==> src/rtl/load_store_unit_if.sv <==
// Core-side operation, data-bus and write-back signals of the load/store unit.
// master = core/memory side, slave = the LSU itself.
interface load_store_unit_if;
  logic        op_valid;
  logic        op_ready;
  logic        op_store;
  logic [2:0]  op_funct3;
  logic [31:0] op_base;
  logic [31:0] op_offset;
  logic [31:0] op_wdata;
  logic [4:0]  op_rd_addr;

  logic        mem_req;
  logic        mem_we;
  logic [31:0] mem_addr;
  logic [31:0] mem_wdata;
  logic [3:0]  mem_wstrb;
  logic [31:0] mem_rdata;
  logic        mem_ack;

  logic        wb_we;
  logic [4:0]  wb_rd_addr;
  logic [31:0] wb_data;
  logic        done;
  logic        err;

  modport master (
    output op_valid, op_store, op_funct3,
    output op_base, op_offset, op_wdata,
    output op_rd_addr,
    input  op_ready,
    input  mem_req, mem_we, mem_addr,
    input  mem_wdata, mem_wstrb,
    output mem_rdata, mem_ack,
    input  wb_we, wb_rd_addr, wb_data,
    input  done, err
  );

  modport slave (
    input  op_valid, op_store, op_funct3,
    input  op_base, op_offset, op_wdata,
    input  op_rd_addr,
    output op_ready,
    output mem_req, mem_we, mem_addr,
    output mem_wdata, mem_wstrb,
    input  mem_rdata, mem_ack,
    output wb_we, wb_rd_addr, wb_data,
    output done, err
  );
endinterface

==> src/rtl/load_store_unit.sv <==
// RV32I load/store unit: one req/ack bus access in flight, load write-back.
// Define LSU_MISALIGN_TRAP_EN to trap misaligned H/W instead of forcing alignment.
module load_store_unit #(
  parameter int unsigned BUS_TIMEOUT = 255
) (
  input  logic clk,
  input  logic reset_n,
  load_store_unit_if.slave bus
);

  typedef enum logic [1:0] {
    IDLE,
    REQ,
    RESP,
    ABORT
  } state_t;

  typedef struct packed {
    logic        store;
    logic [2:0]  funct3;
    logic [1:0]  lo;
    logic [4:0]  rd;
    logic [31:0] addr;
    logic [31:0] wdata;
    logic [3:0]  wstrb;
  } acc_t;

  localparam bit          TMO_EN   = (BUS_TIMEOUT != 0);
  localparam logic [31:0] TMO_LAST = 32'(BUS_TIMEOUT - 1);

  state_t      state_q;
  state_t      state_d;
  acc_t        acc_q;
  acc_t        acc_d;
  logic [31:0] tmo_q;
  logic [31:0] wb_data_q;
  logic [31:0] ld_val;

  logic [31:0] ea;
  logic        is_b;
  logic        is_h;
  logic        is_w;
  logic        f3_ok;
  logic        misal;
  logic [1:0]  lane;
  logic        accept;
  logic        timed_out;

  assign ea     = bus.op_base + bus.op_offset;
  assign is_b   = (bus.op_funct3[1:0] == 2'b00);
  assign is_h   = (bus.op_funct3[1:0] == 2'b01);
  assign is_w   = (bus.op_funct3 == 3'b010);
  assign accept = bus.op_valid && (state_q == IDLE);

  always_comb begin
    f3_ok = 1'b0;
    unique case (bus.op_funct3)
      3'b000, 3'b001, 3'b010: f3_ok = 1'b1;
      3'b100, 3'b101:         f3_ok = !bus.op_store;
      default:                f3_ok = 1'b0;
    endcase
  end

`ifdef LSU_MISALIGN_TRAP_EN
  assign misal = (is_h && ea[0]) ||
                 (is_w && (ea[1:0] != 2'b00));
`else
  assign misal = 1'b0;
`endif

  // Without trapping, H/W silently lose their low address bits.
  always_comb begin
    lane = 2'b00;
    unique case (1'b1)
      is_b:    lane = ea[1:0];
      is_h:    lane = {ea[1], 1'b0};
      default: lane = 2'b00;
    endcase
  end

  always_comb begin
    acc_d        = acc_q;
    acc_d.store  = bus.op_store;
    acc_d.funct3 = bus.op_funct3;
    acc_d.lo     = lane;
    acc_d.rd     = bus.op_rd_addr;
    acc_d.addr   = {ea[31:2], 2'b00};
    acc_d.wdata  = bus.op_wdata;
    acc_d.wstrb  = 4'b1111;
    unique case (1'b1)
      is_b: begin
        acc_d.wdata = {4{bus.op_wdata[7:0]}};
        acc_d.wstrb = 4'b0001 << lane;
      end
      is_h: begin
        acc_d.wdata = {2{bus.op_wdata[15:0]}};
        acc_d.wstrb = lane[1] ? 4'b1100
                              : 4'b0011;
      end
      default: ;
    endcase
    if (!bus.op_store) acc_d.wstrb = 4'b0000;
  end

  always_comb begin
    logic [7:0]  rb;
    logic [15:0] rh;
    rb     = bus.mem_rdata[{acc_q.lo, 3'b000} +: 8];
    rh     = acc_q.lo[1] ? bus.mem_rdata[31:16]
                         : bus.mem_rdata[15:0];
    ld_val = bus.mem_rdata;
    unique case (acc_q.funct3)
      3'b000:  ld_val = {{24{rb[7]}}, rb};
      3'b001:  ld_val = {{16{rh[15]}}, rh};
      3'b100:  ld_val = {24'd0, rb};
      3'b101:  ld_val = {16'd0, rh};
      default: ld_val = bus.mem_rdata;
    endcase
  end

  assign timed_out = TMO_EN && (tmo_q == TMO_LAST);

  always_comb begin
    state_d = state_q;
    unique case (state_q)
      IDLE: begin
        if (accept)
          state_d = (!f3_ok || misal) ? ABORT : REQ;
      end
      REQ: begin
        if (bus.mem_ack)    state_d = RESP;
        else if (timed_out) state_d = ABORT;
      end
      RESP:    state_d = IDLE;
      ABORT:   state_d = IDLE;
      default: state_d = IDLE;
    endcase
  end

  always_ff @(posedge clk or negedge reset_n) begin
    if (!reset_n) begin
      state_q   <= IDLE;
      acc_q     <= '0;
      tmo_q     <= '0;
      wb_data_q <= '0;
    end else begin
      state_q <= state_d;
      if (accept) acc_q <= acc_d;
      if (state_q == REQ) tmo_q <= tmo_q + 32'd1;
      else                tmo_q <= '0;
      if (state_q == REQ && bus.mem_ack)
        wb_data_q <= ld_val;
    end
  end

  assign bus.op_ready   = (state_q == IDLE);
  assign bus.mem_req    = (state_q == REQ);
  assign bus.mem_we     = (state_q == REQ) && acc_q.store;
  assign bus.mem_addr   = acc_q.addr;
  assign bus.mem_wdata  = acc_q.wdata;
  assign bus.mem_wstrb  = acc_q.wstrb;
  assign bus.wb_we      = (state_q == RESP) && !acc_q.store &&
                          (acc_q.rd != 5'd0);
  assign bus.wb_rd_addr = acc_q.rd;
  assign bus.wb_data    = wb_data_q;
  assign bus.done       = (state_q == RESP) || (state_q == ABORT);
  assign bus.err        = (state_q == ABORT);

endmodule

==> src/flat_wrapper.sv <==
// flat-port wrapper written by rule: the top's interface ports become plain ports
module load_store_unit_flat 
#(
  parameter int unsigned BUS_TIMEOUT = 255
)
  (clk, reset_n, bus_op_valid, bus_op_store, bus_op_funct3, bus_op_base, bus_op_offset, bus_op_wdata, bus_op_rd_addr, bus_op_ready, bus_mem_req, bus_mem_we, bus_mem_addr, bus_mem_wdata, bus_mem_wstrb, bus_mem_rdata, bus_mem_ack, bus_wb_we, bus_wb_rd_addr, bus_wb_data, bus_done, bus_err);
  load_store_unit_if bus_i ();
  input  logic clk;
  input  logic reset_n;
  input wire logic [$bits(bus_i.op_valid)-1:0] bus_op_valid;
  input wire logic [$bits(bus_i.op_store)-1:0] bus_op_store;
  input wire logic [$bits(bus_i.op_funct3)-1:0] bus_op_funct3;
  input wire logic [$bits(bus_i.op_base)-1:0] bus_op_base;
  input wire logic [$bits(bus_i.op_offset)-1:0] bus_op_offset;
  input wire logic [$bits(bus_i.op_wdata)-1:0] bus_op_wdata;
  input wire logic [$bits(bus_i.op_rd_addr)-1:0] bus_op_rd_addr;
  output wire logic [$bits(bus_i.op_ready)-1:0] bus_op_ready;
  output wire logic [$bits(bus_i.mem_req)-1:0] bus_mem_req;
  output wire logic [$bits(bus_i.mem_we)-1:0] bus_mem_we;
  output wire logic [$bits(bus_i.mem_addr)-1:0] bus_mem_addr;
  output wire logic [$bits(bus_i.mem_wdata)-1:0] bus_mem_wdata;
  output wire logic [$bits(bus_i.mem_wstrb)-1:0] bus_mem_wstrb;
  input wire logic [$bits(bus_i.mem_rdata)-1:0] bus_mem_rdata;
  input wire logic [$bits(bus_i.mem_ack)-1:0] bus_mem_ack;
  output wire logic [$bits(bus_i.wb_we)-1:0] bus_wb_we;
  output wire logic [$bits(bus_i.wb_rd_addr)-1:0] bus_wb_rd_addr;
  output wire logic [$bits(bus_i.wb_data)-1:0] bus_wb_data;
  output wire logic [$bits(bus_i.done)-1:0] bus_done;
  output wire logic [$bits(bus_i.err)-1:0] bus_err;
  assign bus_i.op_valid = bus_op_valid;
  assign bus_i.op_store = bus_op_store;
  assign bus_i.op_funct3 = bus_op_funct3;
  assign bus_i.op_base = bus_op_base;
  assign bus_i.op_offset = bus_op_offset;
  assign bus_i.op_wdata = bus_op_wdata;
  assign bus_i.op_rd_addr = bus_op_rd_addr;
  assign bus_op_ready = bus_i.op_ready;
  assign bus_mem_req = bus_i.mem_req;
  assign bus_mem_we = bus_i.mem_we;
  assign bus_mem_addr = bus_i.mem_addr;
  assign bus_mem_wdata = bus_i.mem_wdata;
  assign bus_mem_wstrb = bus_i.mem_wstrb;
  assign bus_i.mem_rdata = bus_mem_rdata;
  assign bus_i.mem_ack = bus_mem_ack;
  assign bus_wb_we = bus_i.wb_we;
  assign bus_wb_rd_addr = bus_i.wb_rd_addr;
  assign bus_wb_data = bus_i.wb_data;
  assign bus_done = bus_i.done;
  assign bus_err = bus_i.err;
  load_store_unit #(.BUS_TIMEOUT(BUS_TIMEOUT)) u_core (.clk(clk), .reset_n(reset_n), .bus(bus_i));
endmodule
==> config.mk <==
export PLATFORM = asap7
export DESIGN_NAME = load_store_unit_flat
export DESIGN_NICKNAME = d
export VERILOG_FILES = /design/src/rtl/load_store_unit_if.sv /design/src/rtl/load_store_unit.sv /design/src/flat_wrapper.sv
export SDC_FILE = /design/constraint.sdc
export NUM_CORES = 1
export LEC_CHECK = 0
export BUFFER_PORTS_ARGS = -buffer_cell BUFx2_ASAP7_75t_R
export CAP_MARGIN = 25
export CORE_ASPECT_RATIO = 1.5
export CORE_MARGIN = 1.2
export CORE_UTILIZATION = 61
export CORNER = WC
export CTS_BUF_LIST = BUFx4_ASAP7_75t_R BUFx8_ASAP7_75t_R BUFx16f_ASAP7_75t_R
export CTS_CLUSTER_DIAMETER = 50
export DETAILED_ROUTE_END_ITERATION = 12
export PLACE_DENSITY = 0.87
export SLEW_MARGIN = 10
export SYNTH_ARGS = -nofsm -noshare
export SYNTH_HDL_FRONTEND = slang
export SYNTH_SLANG_ARGS = --single-unit
==> constraint.sdc <==
# times in ps, capacitances in fF
create_clock -name clk -period 1050 [get_ports clk]
set_input_delay 105 -clock clk [delete_from_list [all_inputs] [get_ports clk]]
set_output_delay 105 -clock clk [all_outputs]
set_load 5 [all_outputs]
==> metrics, run 1 <==
drt via density 7.181; Final Hold Viols 0; Max-slew headroom 20.12%; Pwr Total 763.0 uW; r2r startpoint u_core.tmo_q[0]; Syn. warnings 1; fmax 1451 MHz; Seq/Total Area, Yosys 36.87%; CTS tree done; Post-synth ARST share 100.0%; WP data arrival 810 ps; crit start category flop; Area Growth Syn to Fin 19.59%; drt wl/cell 2.227 um; total routed wirelength 3.538 mm; number of I/O port buffers 249; Slew Viols, Final 0; routability cong. 0.5885; routed wl M4 401 um; Antenna diodes 0; Initial Util 62.73%; status finished, final reports clean; maximum clock insertion buffer count 2; Ports 252; Synth Instances 1,113; total negative slack 0 ps; core area 234.4 sq um; die area 322.8 sq um; Yosys top cell by area DFFASRHQNx1; final setup violation count 0; largest net degree at the start of global routing 99; R2R setup slack 361 ps; share of post-route cells with drive strength above 1 42.52%; post-synth top area share 36.87%; Nets 1,583; Worst Reg2Reg Path Length in Cells 7; Worst Max-Slew Pin Slew 255.6 ps; Leak Pwr 1704 nW; vias in the first global route 10,613; Pre-Repair DR Iteration Count 4; post-route clock period utilization 65.66%; worst skew pair latency 158 ps; # clock sinks 143; Synth Flop Type DFFASRHQNx1; Initial DRC Count 297; setup repair bufs after CTS 0; # rows 69; Die H 21.41 um; WL M3 1.958 mm; CP Capture Type flop; pwr dens 4339 nW/um^2; Remaining Overflow, GRT 0; Final ANT Viol Nets 0; Yosys reg bits 143; commonest cells in the netlist 143 x DFFASRHQNx1, 136 x INVx1, 118 x BUFx2, 97 x AND2x2, 77 x AO21x1; FILL cells 1,179; DRC viols 0; max-cap violation count 0; worst-path fanout max 7; first-pass GRT wire length 5.349 mm; Worst EP required 1171 ps; post-place setup slack 376.2 ps; worst vdd ir 1420 uV; post-synth cell types 37; Synth Area per Inst 0.1321 sq um; Worst Skew 10.80 ps; M2 wire length 1.007 mm; Via Count 11,411; clock-pin slew on the worst setup and hold paths 21 ps; die width 15.08 um; Final min period 689.4 ps; H-tree Lvls 4; CTS Buf Count 17; Cell Area, Synth 147.0 sq um; FF-to-FF End u_core.tmo_q[31]; clock root cell BUFx4; HPWL Detailed 2.769 mm; most frequent cell after synthesis DFFASRHQNx1; CP Class flop to flop; ranking of synthesized cells by area DFFASRHQNx1 37%, XOR2x2 5.9%, BUFx2 5.9%; final worst setup slack 360.6 ps; hold crit path type primary input to async pin; hold slack 4.121 ps; gr usage total 12.95%; RSZ-0062 raised after global routing no
==> layout make-up <==
class                   count  area [sq um]  share of cell area (%)
clock buffers              20         5.613                   3.192
clock inverters             9        0.5540                  0.3151
inverters                 136         5.963                   3.391
multi-input cells         714         78.19                   44.47
flip-flops and latches    143         54.21                   30.83
well taps                 138         4.024                   2.288
tie cells                 145         6.342                   3.607
repair buffers            284         20.95                   11.91
==> worst max path at each step <==
| stage | startpoint | end | depth (start not counted) |
|---|---|---|---|
| floorplan | u_core.tmo_q[0] | u_core.tmo_q[31] | 7 |
| global placement | u_core.tmo_q[0] | u_core.tmo_q[31] | 7 |
| detailed placement | u_core.tmo_q[0] | u_core.tmo_q[31] | 7 |
| CTS | u_core.tmo_q[0] | u_core.tmo_q[31] | 7 |
| global route | u_core.tmo_q[0] | u_core.tmo_q[31] | 7 |
| finish | u_core.tmo_q[0] | u_core.tmo_q[31] | 7 |
==> cell usage in the layout (no fill, tap or decap), drive strengths merged, types with 6 or more instances in the layout <==
cell and n:
BUF 304, INV 145, DFFASRHQN 143, TIEHI 143, AND2 97, AO21 77, NAND2 66, AND3 56
XOR2 54, OA211 40, OR2 39, AOI21 30, OA21 30, AOI22 26, OR3 25, NOR2 22
AND4 21, OAI21 19, MAJ 19, AO221 14, OR4 13, NAND3 11, AO22 9, AO222 8
AO31 6
==> power breakdown <==
part	total, mW	switching (mW)	internal [mW]
combinational	0.389	0.231	0.156
sequential	0.227	0.0358	0.190
clock	0.148	0.0531	0.0944
==> metal layers <==
layer	vias to the layer above	part of all wire [%]	track usage [%]
M1	4236	-	-
M2	6178	28	24.54
M3	849	55	30.09
M4	146	11	3.668
M5	2	4.8	4.213
M6	0	0.028	0
M7	-	0	0
==> cells by family after synthesis <==
| group | after synthesis | share of synthesized area (%) |
|---|---|---|
| other | 2 | 0.05949 |
| xor gates and xnor gates | 59 | 6.435 |
| and+or+nand+nor | 360 | 22.53 |
| AOI/OAI and AO/OA | 275 | 22.38 |
| buffers and inverters | 254 | 9.896 |
| DFF | 143 | 36.87 |
| adders and majority gates | 20 | 1.834 |
==> registers in the layout, indices dropped and copies added (netlist names) <==
name and flops:
u_core.bus.mem_wdata 32, u_core.bus.mem_wstrb 4, u_core.state_q 2, u_core.bus.wb_rd_addr 5
u_core.acc_q 6, u_core.bus.wb_data 32, u_core.bus.mem_addr 30, u_core.tmo_q 32
==> through the flow <==
stage | utilization, % | std cells | cell area [sq um]
after global routing | 75.02 | 1589 | 175.8
final | 75.02 | 1589 | 175.8
after global placement | 71.43 | 1529 | 167.4
after CTS | 74.83 | 1583 | 175.4
after detailed placement | 71.43 | 1529 | 167.4
after floorplan | - | 1256 | 153.3
==> critical path, stage by stage (launching register included) <==
cell and delay [ps]:
DFFASRHQNx1 125, OR4x1 99, OR4x1 85, OR4x1 88, OR5x1 105, OR4x1 69
XOR2x2 52, AND2x2 28
==> timing repair <==
item,4_1_cts,5_1_grt
setup endpoints to repair,0,0
hold buffers,25,6
resized for setup,0,0
hold endpoints to repair,95,6
Power figures use the tool's default switching activity.
==> inputs of run 2 (changes only) <==
CORE_UTILIZATION = 56   (was 61)
PLACE_DENSITY = 0.81   (was 0.87)
clock period = 700 ps   (was 1050 ps; I/O delays follow)
==> metrics, run 2 (synthesis gave the netlist of run 1 again) <==
Worst Skew 10.92 ps (was 10.80 ps); share of post-route cells with drive strength above 1 47.35% (was 42.52%); clock root cell BUFx4 (unchanged); min-delay src bus_mem_rdata[24]; hold crit path type primary input to flop (was primary input to async pin); final worst setup slack 63.25 ps (was 360.6 ps); setup repair bufs after CTS 0 (unchanged); status finished, final reports clean (unchanged); maximum clock insertion buffer count 2 (unchanged); Leak Pwr 1851 nW (was 1704 nW); most frequent cells in the layout 408 x BUFx2, 143 x DFFASRHQNx1, 143 x TIEHIx1 (was 279 x BUFx2, 143 x DFFASRHQNx1, 143 x TIEHIx1); Slew Viols, Final 0 (unchanged); worst path buffer plus inverter count 0 (unchanged); crit-path max cell delay 110 ps (was 125 ps); cell repeated most along the worst path OR4x1 (unchanged); CTS Buf Count 17 (unchanged); post-route clock period utilization 90.96% (was 65.66%); Pre-Repair DR Iteration Count 4 (unchanged); # rows 72 (was 69); Nets 1,714 (was 1,583); R2R setup slack 63 ps (was 361 ps); Final ANT Viol Nets 0 (unchanged); DRC viols 0 (unchanged); total negative slack 0 ps (unchanged); hold slack 2.111 ps (was 4.121 ps); leading cell type in the layout, fill and taps excluded BUFx2 (unchanged); CP top delay family simple AND/OR/NAND/NOR gates (unchanged); Worst Max-Slew Pin Slew 243.2 ps (was 255.6 ps); r2r startpoint u_core.tmo_q[8] (was u_core.tmo_q[0]); cts hold-fix bufs 140 (was 25); gr usage total 13.11% (was 12.95%); Worst Hold Path Cells 5; die area 347.7 sq um (was 322.8 sq um); Antenna diodes 0 (unchanged); crit start category flop (unchanged); CP Class flop to flop (unchanged); vias in the first global route 11,387 (was 10,613); critical path depth in cells 7 (unchanged); Remaining Overflow, GRT 0 (unchanged); first-pass GRT wire length 5.892 mm (was 5.349 mm); HPWL Detailed 2.858 mm (was 2.769 mm); CP Capture Type flop (unchanged); slowest CP cell DFFASRHQNx1 (unchanged); # clock sinks 143 (unchanged); worst-path fanout max 6 (was 7); Max-slew headroom 24.00% (was 20.12%); Internal Power 673.2 uW (was 441.0 uW); Initial DRC Count 294 (was 297); largest net degree at the start of global routing 67 (was 99); Area Growth Syn to Fin 26.56% (was 19.59%); WP data arrival 759 ps (was 810 ps); Psw 493.7 uW (was 320.3 uW); Worst Reg2Reg Path Length in Cells 7 (unchanged); Via Count 12,144 (was 11,411); drt via density 7.028 (was 7.181); Die H 22.25 um (was 21.41 um); fmax 1570 MHz (was 1451 MHz); max-cap violation count 0 (unchanged); post-place setup slack 77.97 ps (was 376.2 ps); Clock Power Share 19.7% (was 19.4%); drt wl/cell 2.208 um (was 2.227 um); Ports 252 (unchanged); RSZ-0062 raised after global routing no (unchanged); clock-pin slew on the worst setup and hold paths 22 ps (was 21 ps); pwr dens 6281 nW/um^2 (was 4339 nW/um^2); Initial Util 57.41% (was 62.73%); crit path from u_core.tmo_q[8] (was u_core.tmo_q[0]); number of I/O port buffers 249 (unchanged); H-tree Lvls 4 (unchanged); Worst EP required 823 ps (was 1171 ps); FF-to-FF End u_core.tmo_q[31] (unchanged); Final Hold Viols 0 (unchanged); Switching Fraction 42.24% (was 41.97%); CTS tree done (unchanged); die width 15.63 um (was 15.08 um); worst skew pair latency 159 ps (was 158 ps); Comb power frac 51.5% (was 51.0%); worst vdd ir 2622 uV (was 1420 uV); core area 256.1 sq um (was 234.4 sq um); Pwr Total 1.169 mW (was 763.0 uW); cells along the critical path OR5x1 > OR4x1 > OR4x1 > OR5x1 > OR4x1 > XOR2x2 > AND2x2 (was OR4x1 > OR4x1 > OR4x1 > OR5x1 > OR4x1 > XOR2x2 > AND2x2); total routed wirelength 3.815 mm (was 3.538 mm); WHS Endpoint u_core.bus.wb_data[24]; Seq pwr share 28.9% (was 29.7%); final setup violation count 0 (unchanged); Final min period 636.8 ps (was 689.4 ps); routability cong. 0.6066 (was 0.5885)
run 2: metal layers:
layer | share of wire [%] | wire [um] | GRT usage (%)
M4 | 12 | 449 | 3.867
M5 | 4.5 | 172 | 4.309
M6 | 0 | 0 | 0
M3 | 55 | 2086 | 29.90
M2 | 29 | 1107 | 25.24
M7 | 0 | 0 | 0
run 2: tightest hold or removal path, delay by kind of cell:
kind / cells / cell delay [ps]
simple gates: 1 / 16
compound gates: 1 / 16
buf+inv: 3 / 82
run 2: final cells by class:
cell class	count	area, sq um
clock buffer	18	5.409
clock inverter	13	1.108
fill	1264	70.04
inverter	136	5.963
multi-input combinational	714	78.19
sequential	143	54.21
tap	144	4.199
tie	145	6.342
timing repair buffer	415	30.68
run 2: metrics by stage:
stage / util, % / cell area [sq um] / cells
finish: 72.65 / 186.1 / 1728
global route: 72.65 / 186.1 / 1728
CTS: 72.43 / 185.5 / 1720
detailed placement: 65.87 / 168.7 / 1549
global placement: 65.87 / 168.7 / 1549
floorplan: - / 153.3 / 1256
run 2: worst max-delay path by stage:
stage                             to
floorplan           u_core.tmo_q[31]
global placement    u_core.tmo_q[31]
detailed placement  u_core.tmo_q[31]
CTS                 u_core.tmo_q[31]
global route        u_core.tmo_q[31]
finish              u_core.tmo_q[31]
run 2: power groups by stage:
stage / Sequential (mW) / Clock, mW / Combinational (mW)
final: 0.337 / 0.230 / 0.602
after global routing: 0.341 / 0.239 / 0.627
after CTS: 0.336 / 0.231 / 0.598
after detailed placement: 0.340 / 0 / 0.581
after global placement: 0.338 / 0 / 0.577
after floorplan: 0.328 / 0 / 0.502
==> inputs of run 3 (changes only) <==
CELL_PAD_IN_SITES_DETAIL_PLACEMENT = 1   (was not set)
CELL_PAD_IN_SITES_GLOBAL_PLACEMENT = 2   (was not set)
CORE_UTILIZATION = 36   (was 56)
==> metrics, run 3 (synthesis gave the netlist of run 1 again) <==
FILL cells 2,722 (was 1,264); Final Hold Viols 4 (was 0); status finished with violations (was finished, final reports clean); core area 403.3 sq um (was 256.1 sq um); CP Capture Type flop (unchanged); worst-path fanout max 6 (unchanged); Area Growth Syn to Fin 21.14% (was 26.56%); Psw 484.2 uW (was 493.7 uW); # clock sinks 143 (unchanged); CTS Buf Count 17 (unchanged); HPWL Detailed 3.344 mm (was 2.858 mm); Leak Pwr 1730 nW (was 1851 nW); failing checks negative hold slack; Ports 252 (unchanged); Switching Fraction 41.84% (was 42.24%); Initial Util 36.46% (was 57.41%); Via Count 11,298 (was 12,144); Clock Power Share 19.9% (was 19.7%); crit start category flop (unchanged); hold slack -0.7410 ps (was 2.111 ps); Max-slew headroom 17.37% (was 24.00%); Final min period 633.1 ps (was 636.8 ps); Pwr Total 1.157 mW (was 1.169 mW); RSZ-0062 raised after global routing no (unchanged); fin util 44.16% (was 72.65%); Seq pwr share 29.2% (was 28.9%); post-cts resize count 0; Comb power frac 50.9% (was 51.5%); leading cell type in the layout, fill and taps excluded BUFx2 (unchanged); WP data arrival 710 ps (was 759 ps); post-route clock period utilization 90.45% (was 90.96%); Worst Skew 13.47 ps (was 10.92 ps); Slew Viols, Final 0 (unchanged); Storage cell area 54.21 sq um (unchanged); Pre-Repair DR Iteration Count 4 (unchanged); vias in the first global route 10,864 (was 11,387); total negative slack 0 ps (unchanged); total routed wirelength 4.126 mm (was 3.815 mm); most frequent cells in the layout 280 x BUFx2, 143 x DFFASRHQNx1, 143 x TIEHIx1 (was 408 x BUFx2, 143 x DFFASRHQNx1, 143 x TIEHIx1); Multi-input gate area 78.19 sq um (unchanged); gr usage total 9.662% (was 13.11%); worst skew pair latency 119 ps (was 159 ps); largest net degree at the start of global routing 73 (was 67); first-pass GRT wire length 6.238 mm (was 5.892 mm); routability cong. 0.5645 (was 0.6066); CP Class flop to flop (unchanged); clock root cell BUFx8 (was BUFx4); Remaining Overflow, GRT 0 (unchanged); DRC viols 0 (unchanged); final setup violation count 0 (unchanged); CTS tree done (unchanged); Non-Filler Instances 1,640 (was 1,728); Final ANT Viol Nets 0 (unchanged); Antenna diodes 0 (unchanged); maximum clock insertion buffer count 2 (unchanged); share of post-route cells with drive strength above 1 42.80% (was 47.35%); pwr dens 6497 nW/um^2 (was 6281 nW/um^2); drt wl/cell 2.516 um (was 2.208 um); clock-pin slew on the worst setup and hold paths 18 ps (was 22 ps); Cell Area, Placed 169.8 sq um (was 168.7 sq um); setup repair bufs after CTS 0 (unchanged); post-place setup slack 73.05 ps (was 77.97 ps); post-route design area 178.1 sq um (was 186.1 sq um); die area 513.2 sq um (was 347.7 sq um); cts hold-fix bufs 19 (was 140); hold crit path type primary input to async pin (was primary input to flop); worst vdd ir 3566 uV (was 2622 uV); fmax 1579 MHz (was 1570 MHz); final worst setup slack 66.85 ps (was 63.25 ps); Placed Cells 1,588 (was 1,549); number of I/O port buffers 249 (unchanged); Internal Power 671.3 uW (was 673.2 uW); Die H 27.15 um (was 22.25 um); Worst Max-Slew Pin Slew 264.4 ps (was 243.2 ps); die width 18.90 um (was 15.63 um); # rows 91 (was 72); Initial DRC Count 236 (was 294); H-tree Lvls 4 (unchanged); Nets 1,588 (was 1,714); drt via density 6.889 (was 7.028); Worst EP required 777 ps (was 823 ps); max-cap violation count 0 (unchanged)
## run 3: cell count changes in the layout (fill, tap and decap cells not counted), moves of 2 or more
cell | before | now
BUFx2 | 408 | 280
INVx2 | 3 | 6
BUFx4 | 1 | 4
INVx4 | 5 | 0
BUFx3 | 1 | 4
BUFx6f | 5 | 3
BUFx8 | 1 | 4
INVx6 | 2 | 0
## run 3: power by group through the flow
stage / logic, mW / registers, mW / clock network (mW)
after floorplan: 0.502 / 0.328 / 0
after global placement: 0.587 / 0.341 / 0
after detailed placement: 0.591 / 0.342 / 0
after CTS: 0.594 / 0.339 / 0.234
after global routing: 0.620 / 0.343 / 0.241
final: 0.589 / 0.338 / 0.230
## run 3: worst paths after layout
| path | startpoint | end | slack (ps) | cells past startpoint |
|---|---|---|---|---|
| worst max-delay path | u_core.tmo_q[8] | u_core.tmo_q[31] | 67 | 7 |
| worst min-delay path | reset_n | u_core.bus.mem_wdata[8] | -0.7 | 2 |
| worst max register to register | u_core.tmo_q[8] | u_core.tmo_q[31] | 67 | 7 |
| worst min register to register | u_core.bus.wb_data[4] | u_core.bus.wb_data[4] | 82 | 1 |
| max in group asynchronous | reset_n | u_core.acc_q[75] | 494 | 3 |
| min in group clk | bus_mem_ack | u_core.state_q[0] | 7 | 3 |
## run 3: critical path, stage by stage (launching register included)
cell and delay, ps:
DFFASRHQNx1 109, OR5x1 85, OR4x1 66, OR4x1 84, OR5x1 103, OR4x1 70
XOR2x2 52, AND2x2 28
## run 3: layout make-up
| type | count | share of cell area, % |
|---|---|---|
| clock buffers | 24 | 3.503 |
| clock inverters | 7 | 0.2456 |
| inverters | 136 | 3.348 |
| multi-input cells | 714 | 43.90 |
| flip-flops and latches | 143 | 30.43 |
| well taps | 182 | 2.979 |
| tie cells | 145 | 3.561 |
| repair buffers | 289 | 12.03 |
## run 3: layer usage
layer / part of all wire [%] / wire, um / track usage [%] / up-vias
M6: 0 / 0 / 0 / 0
M3: 51 / 2099 / 20.65 / 598
M5: 2.7 / 113 / 2.362 / 0
M1: - / - / - / 4248
M2: 36 / 1504 / 19.99 / 6368
M4: 9.9 / 410 / 3.910 / 84
M7: 0 / 0 / 0 / -
